--- config.mk ---
export PLATFORM = ihp-sg13g2
export DESIGN_NAME = rx_buffer
export DESIGN_NICKNAME = d
export VERILOG_FILES = /design/src/rtl/rx_buffer_pkg.sv /design/src/rtl/rx_buffer_fifo_mem.sv /design/src/rtl/rx_buffer.sv
export SDC_FILE = /design/constraint.sdc
export NUM_CORES = 1
export LEC_CHECK = 0
export BUFFER_PORTS_ARGS = -buffer_cell sg13g2_buf_2
export CAP_MARGIN = 10
export CORE_MARGIN = 20
export CORE_UTILIZATION = 28
export DETAILED_ROUTE_END_ITERATION = 10
export PLACE_DENSITY = 0.48
export SKIP_LAST_GASP = 1
export SYNTH_ARGS = -nofsm -noshare
export SYNTH_HDL_FRONTEND = slang
export SYNTH_SLANG_ARGS = --single-unit
--- constraint.sdc ---
create_clock -name clk -period 1 [get_ports clk]
set_clock_uncertainty 0.05 [all_clocks]
set_input_delay 0.1 -clock clk [delete_from_list [all_inputs] [get_ports clk]]
set_output_delay 0.1 -clock clk [all_outputs]
set_load 0.005 [all_outputs]
--- src/rtl/rx_buffer_pkg.sv ---
// Shared definitions for two-phase link blocks: flit width and the
// output-channel FSM state encoding.
`ifndef SIZE
`define SIZE 8
`endif

package rx_buffer_pkg;

  localparam int DATA_W = `SIZE;

  typedef enum logic {
    IDLE = 1'b0,
    WAIT = 1'b1
  } out_state_e;

endpackage

--- src/rtl/rx_buffer_fifo_mem.sv ---
// Flit storage for rx_buffer: one synchronous write port, one combinational
// read port. Contents are deliberately not reset.
`ifndef SIZE
`define SIZE 8
`endif

module fifo_mem
  import rx_buffer_pkg::*;
#(
  parameter int DEPTH = 4,
  parameter int WIDTH = DATA_W,
  parameter int AW    = $clog2(DEPTH)
) (
  input  logic             clk,
  input  logic             wr_en,
  input  logic [AW-1:0]    wr_addr,
  input  logic [WIDTH-1:0] wr_data,
  input  logic [AW-1:0]    rd_addr,
  output logic [WIDTH-1:0] rd_data
);

  logic [WIDTH-1:0] mem_q [DEPTH];
  logic [WIDTH-1:0] mem_d [DEPTH];

  always_comb begin
    mem_d = mem_q;
    if (wr_en) begin
      mem_d[wr_addr] = wr_data;
    end
  end

  always_ff @(posedge clk) begin
    mem_q <= mem_d;
  end

  assign rd_data = mem_q[rd_addr];

endmodule

--- src/rtl/rx_buffer.sv ---
// Receive stage for a two-phase link: buffers incoming flits and re-issues
// them to the router over a second two-phase channel, one transfer at a time.
`ifndef SIZE
`define SIZE 8
`endif

module rx_buffer
  import rx_buffer_pkg::*;
#(
  parameter int    DEPTH = 4,
  parameter int    id    = -1,
  parameter string port  = "unknown"
) (
  input  logic                   clk,
  input  logic                   reset,
  input  logic                   req_in,
  input  logic [DATA_W-1:0]      data_in,
  output logic                   ack_in,
  output logic                   req_out,
  output logic [DATA_W-1:0]      data_out,
  input  logic                   ack_out,
  output logic [$clog2(DEPTH):0] count
);

  localparam int AW = $clog2(DEPTH);
  localparam int CW = AW + 1;
  localparam logic [CW-1:0] FULL_CNT = CW'(DEPTH);
  localparam logic [CW-1:0] CNT_ONE  = CW'(1);
  localparam logic [AW-1:0] PTR_ONE  = AW'(1);

  out_state_e        state_q, state_d;
  logic              ack_in_q, ack_in_d;
  logic              req_out_q, req_out_d;
  logic [DATA_W-1:0] data_out_q, data_out_d;
  logic [CW-1:0]     count_q, count_d;
  logic [AW-1:0]     wr_ptr_q, wr_ptr_d;
  logic [AW-1:0]     rd_ptr_q, rd_ptr_d;
  logic [DATA_W-1:0] rd_data;
  logic              pending, full, push, pop;

  fifo_mem #(
    .DEPTH (DEPTH),
    .WIDTH (DATA_W)
  ) u_mem (
    .clk     (clk),
    .wr_en   (push),
    .wr_addr (wr_ptr_q),
    .wr_data (data_in),
    .rd_addr (rd_ptr_q),
    .rd_data (rd_data)
  );

  // Full is judged on the occupancy before this cycle's pop, so a freed slot
  // only becomes usable on the following edge.
  always_comb begin
    pending = req_in ^ ack_in_q;
    full    = (count_q == FULL_CNT);
    push    = pending && !full;
    pop     = 1'b0;
    state_d = state_q;
    case (state_q)
      IDLE: begin
        if (count_q != '0) begin
          pop     = 1'b1;
          state_d = WAIT;
        end
      end
      WAIT: begin
        if (ack_out == req_out_q) begin
          if (count_q != '0) begin
            pop = 1'b1;
          end else begin
            state_d = IDLE;
          end
        end
      end
    endcase

    ack_in_d   = ack_in_q ^ push;
    req_out_d  = req_out_q ^ pop;
    data_out_d = pop ? rd_data : data_out_q;
    wr_ptr_d   = push ? wr_ptr_q + PTR_ONE : wr_ptr_q;
    rd_ptr_d   = pop ? rd_ptr_q + PTR_ONE : rd_ptr_q;
    count_d    = count_q;
    if (push && !pop) begin
      count_d = count_q + CNT_ONE;
    end else if (pop && !push) begin
      count_d = count_q - CNT_ONE;
    end
  end

  always_ff @(posedge clk or posedge reset) begin
    if (reset) begin
      state_q    <= IDLE;
      ack_in_q   <= 1'b0;
      req_out_q  <= 1'b0;
      data_out_q <= '0;
      count_q    <= '0;
      wr_ptr_q   <= '0;
      rd_ptr_q   <= '0;
    end else begin
      state_q    <= state_d;
      ack_in_q   <= ack_in_d;
      req_out_q  <= req_out_d;
      data_out_q <= data_out_d;
      count_q    <= count_d;
      wr_ptr_q   <= wr_ptr_d;
      rd_ptr_q   <= rd_ptr_d;
    end
  end

  // Overflow and underflow cannot happen in a correct design; flag them.
  always_ff @(posedge clk) begin
    if (!reset) begin
      assert (!(push && full))
        else $error("rx_buffer %s (router %0d): push into full FIFO", port, id);
      assert (!(pop && (count_q == '0)))
        else $error("rx_buffer %s (router %0d): pop from empty FIFO", port, id);
    end
  end

  assign ack_in   = ack_in_q;
  assign req_out  = req_out_q;
  assign data_out = data_out_q;
  assign count    = count_q;

endmodule

--- ihp-sg13g2_excerpts/config.mk ---
# From ihp-sg13g2/config.mk (excerpt)
# The design's config.mk overrides what is set with ?=.
export DONT_USE_CELLS += \
sg13g2_lgcp_1 \
sg13g2_sighold \
sg13g2_slgcp_1 \
sg13g2_dfrbp_2
export IO_PLACER_V ?= Metal2
export IO_PLACER_H ?= Metal3
export MIN_ROUTING_LAYER    ?= Metal2
export MAX_ROUTING_LAYER    ?= Metal5
--- ihp-sg13g2_excerpts/tech.lef ---
# From ihp-sg13g2/lef/sg13g2_tech.lef (excerpt)
LAYER Metal1
  TYPE ROUTING ;
  DIRECTION HORIZONTAL ;
  PITCH 0.42 ;
  WIDTH 0.16 ;
END Metal1
LAYER Metal2
  TYPE ROUTING ;
  DIRECTION VERTICAL ;
  PITCH 0.48 ;
  WIDTH 0.20 ;
END Metal2
LAYER Metal3
  TYPE ROUTING ;
  DIRECTION HORIZONTAL ;
  PITCH 0.42 ;
  WIDTH 0.20 ;
END Metal3
LAYER Metal4
  TYPE ROUTING ;
  DIRECTION VERTICAL ;
  PITCH 0.48 ;
  WIDTH 0.20 ;
END Metal4
LAYER Metal5
  TYPE ROUTING ;
  DIRECTION HORIZONTAL ;
  PITCH 0.42 ;
  WIDTH 0.20 ;
END Metal5
# From ihp-sg13g2/lef/sg13g2_stdcell.lef (excerpt)
SITE CoreSite
  CLASS CORE ;
  SIZE 0.48 BY 3.78 ;
END CoreSite
--- ihp-sg13g2_excerpts/setRC.tcl ---
# From ihp-sg13g2/setRC.tcl (excerpt)
# Resistance in kohm and capacitance in pF, per um of wire. Final timing uses extracted values instead.
set_layer_rc -layer Metal2 -resistance 2.53519E-03 -capacitance 1.69121E-04
set_layer_rc -layer Metal3 -resistance 1.54329E-03 -capacitance 1.82832E-04
set_layer_rc -layer Metal4 -resistance 6.31424E-04 -capacitance 1.66454E-04
set_layer_rc -layer Metal5 -resistance 6.84051E-04 -capacitance 8.57431E-05
set_wire_rc -signal -resistance 2.07259E-03 -capacitance 1.73072E-04
set_wire_rc -clock -resistance 2.48603E-03 -capacitance 1.44812E-04
--- ihp-sg13g2_excerpts/cells.lib ---
/* Excerpt of the cell library that the flow read, with its values unchanged. Cells: for some kinds
   of gate, the type with the most total area after synthesis (run 1). Some cells of the worst setup
   path after synthesis (run 1) are included. Delay tables are given for some arcs of that path, cut
   to the rows and columns near its slews and loads. Where several tables fit an arc's edges, the
   slowest sets its delay; tables that set no delay on this path are left out. Further tables are
   examples, with their first few index points only. Everything else is left out. */
/* ihp-sg13g2/lib/sg13g2_stdcell_typ_1p20V_25C.lib */
library (sg13g2_stdcell_typ_1p20V_25C) {
  delay_model : table_lookup;
  capacitive_load_unit (1,pf);
  leakage_power_unit : "1pW";
  time_unit : "1ns";
  voltage_unit : "1V";
  nom_temperature : 25;
  nom_voltage : 1.2;
  operating_conditions (sg13g2_stdcell_typ_1p20V_25C) {
    process : 1;
    temperature : 25;
    voltage : 1.2;
  }
  lu_table_template (TIMING_DELAY_7x7ds1) {
    variable_1 : input_net_transition;
    variable_2 : total_output_net_capacitance;
  }
  power_lut_template (passive_POWER_7x1ds1) {
    variable_1 : input_transition_time;
  }
  cell (sg13g2_a21oi_2) {
    area : 14.5152;
    pin (Y) {
      direction : "output";
      function : "!((A1*A2)+B1)";
      timing () {
        related_pin : "B1";
        timing_sense : negative_unate;
        timing_type : combinational;
        when : "(A1 * !A2)";
        cell_rise (TIMING_DELAY_7x7ds1) {
          index_1 ("0.0186, 0.0966, 0.174");
          index_2 ("0.001, 0.0468");
          values ( \
            "0.0401992, 0.177198", \
            "0.0660543, 0.212434", \
            "0.0811689, 0.246335" \
          );
        }
      }
    }
    pin (A1) {
      direction : "input";
      capacitance : 0.00581304;
    }
    pin (A2) {
      direction : "input";
      capacitance : 0.00608028;
    }
    pin (B1) {
      direction : "input";
      capacitance : 0.00564011;
    }
  }
  cell (sg13g2_buf_4) {
    area : 14.5152;
    cell_leakage_power : 337.354;
    pin (X) {
      direction : "output";
      function : "A";
      timing () {
        related_pin : "A";
        timing_sense : positive_unate;
        timing_type : combinational;
        cell_fall (TIMING_DELAY_7x7ds1) {
          index_1 ("0.0186, 0.0966, 0.174");
          index_2 ("0.001, 0.0936, 0.156");
          values ( \
            "0.0624446, 0.126646, 0.162059", \
            "0.0998451, 0.165055, 0.200625", \
            "0.124525, 0.191821, 0.227359" \
          );
        }
      }
    }
    pin (A) {
      direction : "input";
      capacitance : 0.00370215;
    }
  }
  cell (sg13g2_dfrbpq_1) {
    area : 48.9888;
    cell_leakage_power : 510.516;
    pin (Q) {
      direction : "output";
      function : "IQ";
      timing () {
        related_pin : "CLK";
        timing_sense : non_unate;
        timing_type : rising_edge;
        cell_fall (TIMING_DELAY_7x7ds1) {
          index_1 ("0.0186, 0.0966, 0.174");
          index_2 ("0.001, 0.0234");
          values ( \
            "0.154285, 0.209118", \
            "0.191894, 0.246853", \
            "0.217177, 0.272107" \
          );
        }
      }
    }
    pin (CLK) {
      direction : "input";
      capacitance : 0.00276968;
      internal_power () {
        rise_power (passive_POWER_7x1ds1) {
          index_1 ("0.0186, 0.0966, 0.174");
          values ( \
            "0.0110468, 0.0106605, 0.0106869" \
          );
        }
      }
    }
    pin (D) {
      direction : "input";
      capacitance : 0.00141962;
    }
    pin (RESET_B) {
      direction : "input";
      capacitance : 0.00508666;
    }
    ff (IQ,IQN) {
      clear : "RESET_B'";
      clocked_on : "CLK";
      next_state : "D";
    }
  }
  cell (sg13g2_mux2_1) {
    area : 18.144;
    cell_leakage_power : 246.339;
    pin (X) {
      direction : "output";
      function : "(!S*A0)+(S*A1)";
      timing () {
        related_pin : "S";
        timing_sense : negative_unate;
        timing_type : combinational;
        when : "(A0 * !A1)";
        cell_rise (TIMING_DELAY_7x7ds1) {
          index_1 ("0.0186, 0.0966, 0.174");
          index_2 ("0.001, 0.0234");
          values ( \
            "0.115562, 0.184804", \
            "0.148863, 0.218209", \
            "0.169573, 0.238893" \
          );
        }
      }
    }
    pin (A0) {
      direction : "input";
      capacitance : 0.00278055;
    }
    pin (A1) {
      direction : "input";
      capacitance : 0.00288461;
    }
    pin (S) {
      direction : "input";
      capacitance : 0.00505031;
    }
  }
  cell (sg13g2_nand3b_1) {
    area : 12.7008;
    pin (Y) {
      direction : "output";
      function : "!(!A_N*B*C)";
      timing () {
        related_pin : "C";
        timing_sense : negative_unate;
        timing_type : combinational;
        cell_fall (TIMING_DELAY_7x7ds1) {
          index_1 ("0.0186, 0.0966, 0.174, 0.3294");
          index_2 ("0.001, 0.0234");
          values ( \
            "0.0602347, 0.196311", \
            "0.0852217, 0.226951", \
            "0.10193, 0.253028", \
            "0.125252, 0.297875" \
          );
        }
      }
    }
    pin (A_N) {
      direction : "input";
      capacitance : 0.00222256;
    }
    pin (B) {
      direction : "input";
      capacitance : 0.00297309;
    }
    pin (C) {
      direction : "input";
      capacitance : 0.00298984;
    }
  }
  cell (sg13g2_xnor2_1) {
    area : 14.5152;
    pin (Y) {
      direction : "output";
      function : "!(A^B)";
      timing () {
        related_pin : "A";
        timing_sense : positive_unate;
        timing_type : combinational;
        when : "B";
        cell_fall (TIMING_DELAY_7x7ds1) {
          index_1 ("0.0186, 0.0966");
          index_2 ("0.001, 0.0234");
          values ( \
            "0.071193, 0.16795", \
            "0.106734, 0.203694" \
          );
        }
      }
    }
    pin (A) {
      direction : "input";
      capacitance : 0.00562179;
    }
    pin (B) {
      direction : "input";
      capacitance : 0.00508831;
    }
  }
  cell (sg13g2_xor2_1) {
    area : 14.5152;
    cell_leakage_power : 184.817;
    pin (X) {
      direction : "output";
      function : "(A^B)";
    }
    pin (A) {
      direction : "input";
      capacitance : 0.00574527;
    }
    pin (B) {
      direction : "input";
      capacitance : 0.00513561;
    }
  }
}
Use of the excerpt's cells after synthesis (run 1).
Instances and area: dfrbpq_1 (count 50, area 2449.4 um^2); mux2_1 (count 41, area 743.9 um^2); buf_4 (count 5, area 72.6 um^2); xor2_1 (count 5, area 72.6 um^2); xnor2_1 (count 3, area 43.5 um^2); nand3b_1 (count 2, area 25.4 um^2); a21oi_2 (count 1, area 14.5 um^2); other types (16) (count 45, area 642.3 um^2); total (count 152, area 4064.3 um^2).

Worst setup path after synthesis (run 1), arc by arc. Ideal clock, no wire load.

Path kind: register to register. Launch clock arrival: 0.0000 ns.

Arcs: dfrbpq_1 (pins CLK -> Q, edges rise -> fall, input transition 0.0000 ns, fanout 4, load 0.0190 pF, arc delay 0.1894 ns, output arrival 0.1894 ns); xnor2_1 (pins A -> Y, edges fall -> fall, input transition 0.0661 ns, fanout 4, load 0.0142 pF, arc delay 0.1501 ns, output arrival 0.3394 ns); a21oi_2 (pins B1 -> Y, edges fall -> rise, input transition 0.1050 ns, fanout 6, load 0.0233 pF, arc delay 0.1399 ns, output arrival 0.4794 ns); nand3b_1 (pins C -> Y, edges rise -> fall, input transition 0.1302 ns, fanout 1, load 0.0036 pF, arc delay 0.1090 ns, output arrival 0.5884 ns); buf_4 (pins A -> X, edges fall -> fall, input transition 0.0645 ns, fanout 8, load 0.0400 pF, arc delay 0.1118 ns, output arrival 0.7002 ns); mux2_1 (pins S -> X, edges fall -> rise, input transition 0.0459 ns, fanout 1, load 0.0014 pF, arc delay 0.1285 ns, output arrival 0.8286 ns).

Arrival time: 0.8286 ns. Required time: 0.8322 ns. Setup slack: 0.0035 ns.

==> results.cfg, run 1 <==
[power_and_ir_drop]
max-vdd-ir-drop_uv = 11300
power-per-cell-area_mw_per_mm2 = 1600
p_total_mw = 8.08
p_leak_nw = 593

[die]
design.die.area_sq_mm = 0.0258
core-area_sq_mm = 0.0141
n_tap_cell = 0
die_y_um = 160
start_util_pct = 28.9
io_pins = 25
die_x_um = 160
rows = 31

[setup_path]
path_class = flop to flop
required_ns = 1.07
rr_startpoint = ack_in
crit_path_start_kind = flop
reg2reg_slack_ns = -0.06
arrival_ns = 1.13
reg2regPathDepth = 6
endpoint_kind = flop
r2r_end = u_mem.mem_q[5]
critPathMaxFanout = 8

[detailed_routing]
remaining_drc_errors = 0
drt_first_pass_iters = 3
drt_iter0_drc = 51
routed_wl_um = 6710
drtAntennaViolNets = 0
num_vias = 1361
wl_per_cell_um = 26.9
vias_per_cell = 5.47

[sta]
period_needed_ns = 1.06
setup_viol = 24
fanout_violations = 0
worstMarginPinSlew_ns = 0.218
finalMaxSlewViolations = 0
slew_headroom_pct = 91.3
worst_slack_ns = -0.0614
finalHoldViolCount = 0
finalCritPeriodShare_pct = 106
whs_ns = 0.0188
rsz0062_at_grt = yes
fmax_mhz = 942

[clocking]
clock_latency_ns = 0.24
hold_buffers = 0
cts_sinks = 50
path_clk_slew_ns = 0.05
cts_made_buffers = 9
cts_tree = done
clk_path_buf_depth = 2
root_buffer = buf_4
h-tree-depth = 3

[layout]
area_growth_pct = 24.1
final_nets = 257
final_cell_area_sq_mm = 0.00504
drive_above_1_share_pct = 24.5
diodes = 0
fillCellCount = 874
post-route-util_pct = 35.9

[run_status]
violations = negative setup slack
outcome = complete, but fails checks

[grt]
grt_pass1_wl_um = 10400
antenna_found_initial = 0
grt_max_degree = 9
grt_pass1_vias = 1529
grt_remaining_overflow = 0
grt_usage_pct = 3.73

[synthesis]
yosysTopAreaCell = dfrbpq_1
yosys_warnings = 1
ys_types = 23
netlist_top_cells_count = dfrbpq_1, mux2_1, mux4_1
synth_ff_type = dfrbpq_1
ys_seq_area_share_pct = 60.3
synth.top_cells.by_area = dfrbpq_1, mux2_1, mux4_1
syn_inst = 152
avgSynthCellArea_sq_um = 26.7
synth_top_area_share_pct = 60.3
synth_most_common_cell = dfrbpq_1
syn_area_sq_mm = 0.00406
synth-seq-cells = 50

[place]
portBuffers = 24
placed_area_sq_mm = 0.00470
hpwl_um = 4720
gp_congestion = 0.469

[flow_run]
maxCapViolCount = 0

[min_path]
holdPathEnd = u_mem.mem_q[24]
hold_depth = 2
hold_class = input port to flop
hold_path_startpoint = data_in[0]
-- cells in the final DEF, fill, tap and decap left out, types with 3 or more instances in the layout --
master / n
a221oi_1: 3
inv_1: 9
nor3_2: 3
buf_8: 7
buf_2: 32
o21ai_1: 3
buf_4: 11
nand2_1: 4
dfrbpq_1: 49
mux2_1: 41
a21oi_1: 3
nor2_1: 4
xnor2_1: 3
xor2_1: 5
buf_1: 17
tiehi: 32
mux4_1: 8
-- final cells by class --
| class | count | area (sq um) | share of cell area, % |
|---|---|---|---|
| Clock inverter | 6 | 32.7 | 0.647 |
| Tie cell | 32 | 232 | 4.60 |
| Multi-Input combinational cell | 90 | 1530 | 30.3 |
| Timing Repair Buffer | 59 | 653 | 12.9 |
| Sequential cell | 50 | 2450 | 48.6 |
| Inverter | 3 | 16.3 | 0.324 |
| Clock buffer | 9 | 131 | 2.59 |
-- worst max-delay path by stage --
| stage | startpoint | end | cells past startpoint |
|---|---|---|---|
| 2_1_floorplan | ack_in | u_mem.mem_q[16] | 5 |
| 3_3_place_gp | ack_in | u_mem.mem_q[11] | 5 |
| 3_5_place_dp | ack_in | u_mem.mem_q[22] | 5 |
| 4_1_cts | ack_in | u_mem.mem_q[6] | 6 |
| 5_1_grt | ack_in | u_mem.mem_q[5] | 6 |
| 6_report | ack_in | u_mem.mem_q[5] | 6 |
-- flip-flops by register name, indices dropped and copies added, names as in the netlist --
register	cells
ack_in	1
count	3
data_out	8
rd_ptr_q	2
req_out	1
state_q	1
u_mem.mem_q	32
wr_ptr_q	2
-- cells by family (layout without fill, tap and decap cells) --
family,count (synthesis),in the layout,synth area share (%)
other,1,32,0.179
AOI/OAI and AO/OA,11,11,2.99
DFF,50,50,60.3
xor gates and xnor gates,8,8,2.86
muxes,50,50,26.3
and+or+nand+nor,21,21,4.60
buffers and inverters,11,77,2.81
-- metrics by stage --
stage	TNS, ns	instances	setup slack, ns
6_report	-0.839	249	-0.0614
5_1_grt	-3.71	249	-0.156
4_1_cts	-1.02	245	-0.0744
3_5_place_dp	-2.03	226	-0.0800
3_3_place_gp	-1.67	226	-0.0713
2_1_floorplan	0	183	0.00354
-- layer usage --
| metal | wire length, um | track usage [%] | vias to the layer above |
|---|---|---|---|
| Metal1 | - | - | 753 |
| Metal2 | 3540 | 8.84 | 608 |
| Metal3 | 3170 | 6.35 | 0 |
| Metal4 | 0 | 0 | 0 |
| Metal5 | 0 | 0 | - |
-- worst max-delay path: stages (launching register included) --
cell and delay [ns]:
dfrbpq_1 0.19, xnor2_1 0.12, a21oi_2 0.11, buf_1 0.09
nand3_1 0.11, buf_8 0.13, mux2_1 0.14
-- timing repair --
action / CTS / global route
pin swaps: 2 / 4
setup buffers: 4 / 5
endpoints found under the setup margin: 42 / 45
resized for setup: 5 / 11
hold endpoints to repair: 0 / 0
-- report_power, final --
group / switching, mW / internal (mW)
clock network: 0.470 / 0.350
registers: 0.365 / 4.10
logic: 0.970 / 1.82
total: 1.81 / 6.27
Note: power is estimated with default switching activity, not from simulation.
==> run 2: changes to the inputs <==
--- a/config.mk
+++ b/config.mk
@@ -7,6 +7,7 @@
 export LEC_CHECK = 0
 export BUFFER_PORTS_ARGS = -buffer_cell sg13g2_buf_2
 export CAP_MARGIN = 10
+export CORE_ASPECT_RATIO = 0.9
 export CORE_MARGIN = 20
 export CORE_UTILIZATION = 28
 export DETAILED_ROUTE_END_ITERATION = 10
==> run 2 against run 1 <==
- global-route usage decreased by 0.10 points
- critical endpoint is now u_mem.mem_q[21]
- the run still ends with negative setup slack unresolved
- combinational power decreased by 5%
- critical path type unchanged
- setup slack improved by 0.030 ns
==> results.cfg, run 2 (synthesis results as in run 1) <==
[power_and_ir_drop]
power-per-cell-area_mw_per_mm2 = 1590
max-vdd-ir-drop_uv = 15100
p_leak_nw = 585
p_total_mw = 7.90

[layout]
largest_reg_flops = 32
final_cell_area_sq_mm = 0.00496
largest-register = u_mem.mem_q
post-route-util_pct = 35.7
diodes = 0
drive_above_1_share_pct = 26.0
fillCellCount = 884
final_nets = 254
final_cell_count_no_fill = 246
final_cell_mix = dfrbpq_1, mux2_1, buf_2, tiehi, buf_4
final_common_cell = dfrbpq_1
area_growth_pct = 21.9

[flow_run]
maxCapViolCount = 0

[setup_path]
endpoint_kind = flop
critPathMaxFanout = 5
max_stage_delay_ns = 0.19
crit_family = flip-flops
required_ns = 1.07
worstPathCellList = xnor2_1 > a21oi_2 > nand3b_1 > buf_2 > mux2_1
slowest_stage = dfrbpq_1
path_class = flop to flop
crit_path_start_kind = flop
path_buf_inv = 1
arrival_ns = 1.10

[die]
design.die.area_sq_mm = 0.0258
io_pins = 25
n_tap_cell = 0
die_y_um = 154
die_x_um = 167
core-area_sq_mm = 0.0139
rows = 29
start_util_pct = 29.3

[grt]
grt_usage_pct = 3.63
grt_remaining_overflow = 0
grt_max_degree = 9
grt_pass1_wl_um = 10200
antenna_found_initial = 0
grt_pass1_vias = 1551

[sta]
fmax_mhz = 970
finalCritPeriodShare_pct = 103
finalHoldViolCount = 0
finalMaxSlewViolations = 0
slew_headroom_pct = 93.7
setup_viol = 16
fanout_violations = 0
worst_slack_ns = -0.0310
setup_tns_ns = -0.292
period_needed_ns = 1.03
rsz0062_at_grt = yes
worstMarginPinSlew_ns = 0.157

[detailed_routing]
num_vias = 1332
routed_wl_um = 6510
vias_per_cell = 5.41
drt_first_pass_iters = 3
metal2_length_um = 3250
remaining_drc_errors = 0
drtAntennaViolNets = 0
wl_per_cell_um = 26.4
wl_metal4_um = 13
wl_metal3_um = 3240
drt_iter0_drc = 79

[clocking]
cts_made_buffers = 9
clock_latency_ns = 0.23
hold_buffers = 0
clk_path_buf_depth = 2
path_clk_slew_ns = 0.05
cts_tree = done
h-tree-depth = 3
root_buffer = buf_4
cts_sinks = 50

[place]
placed_cells = 223
portBuffers = 24
placed_area_sq_mm = 0.00466
gp_congestion = 0.473
hpwl_um = 4700

[min_path]
hold_class = input port to flop

[run_status]
outcome = complete, but fails checks
violations = negative setup slack
run 2: cell types whose count changed in the layout (fill, tap and decap cells not counted):
cell / previous run / this run
buf_1: 17 / 13
buf_8: 7 / 3
buf_2: 32 / 35
buf_4: 11 / 14
a21oi_1: 3 / 2
a21oi_2: 2 / 3
buf_16: 1 / 0
nor2_1: 4 / 3
nor2_2: 1 / 2
run 2: worst paths after layout:
check,from,end,slack (ns),cells after the start
min reg2reg,data_out[3],data_out[3],0.27,1
min,data_in[6],u_mem.mem_q[6],0.03,2
min in group asynchronous,reset,ack_in,0.07,2
max reg2reg,ack_in,u_mem.mem_q[21],-0.03,5
max in group asynchronous,reset,rd_ptr_q[0],0.59,3
max,ack_in,u_mem.mem_q[21],-0.03,5
run 2: cell type report:
| cell class | instances | area [sq um] | area share (%) |
|---|---|---|---|
| Inverter | 3 | 16.3 | 0.330 |
| Tie cell | 32 | 232 | 4.69 |
| Sequential cell | 50 | 2450 | 49.5 |
| Timing Repair Buffer | 56 | 555 | 11.2 |
| Clock buffer | 9 | 131 | 2.64 |
| Multi-Input combinational cell | 90 | 1540 | 31.0 |
| Clock inverter | 6 | 32.7 | 0.659 |
run 2: report_power, final:
group	switching (mW)	internal [mW]	total [mW]
Sequential	0.351	4.11	4.46
Clock	0.446	0.350	0.797
Combinational	0.948	1.70	2.65
run 2: metrics by stage:
step	setup WS [ns]	hold slack (ns)
5_1_grt	-0.131	0.00782
6_report	-0.0310	0.0303
2_1_floorplan	0.00354	0.181
3_5_place_dp	-0.0428	0.259
3_3_place_gp	-0.0209	0.256
4_1_cts	-0.0549	0.0124
run 2: worst register-to-register path, stage by stage (launching register included):
cell and delay, ns:
dfrbpq_1 0.19, xnor2_1 0.11, a21oi_2 0.12, nand3b_1 0.15, buf_2 0.15, mux2_1 0.15
run 2: metal layers:
layer / up-vias / part of all wire, % / track usage (%)
Metal5: - / 0 / 0
Metal4: 0 / 0.20 / 0
Metal3: 4 / 50 / 6.72
Metal2: 579 / 50 / 7.90
Metal1: 749 / - / -
run 2: timing repair:
action / in CTS / in global routing
setup buffers: 4 / 5
pin swaps: 3 / 6
gates resized for setup: 1 / 12
setup endpoints to repair: 33 / 41
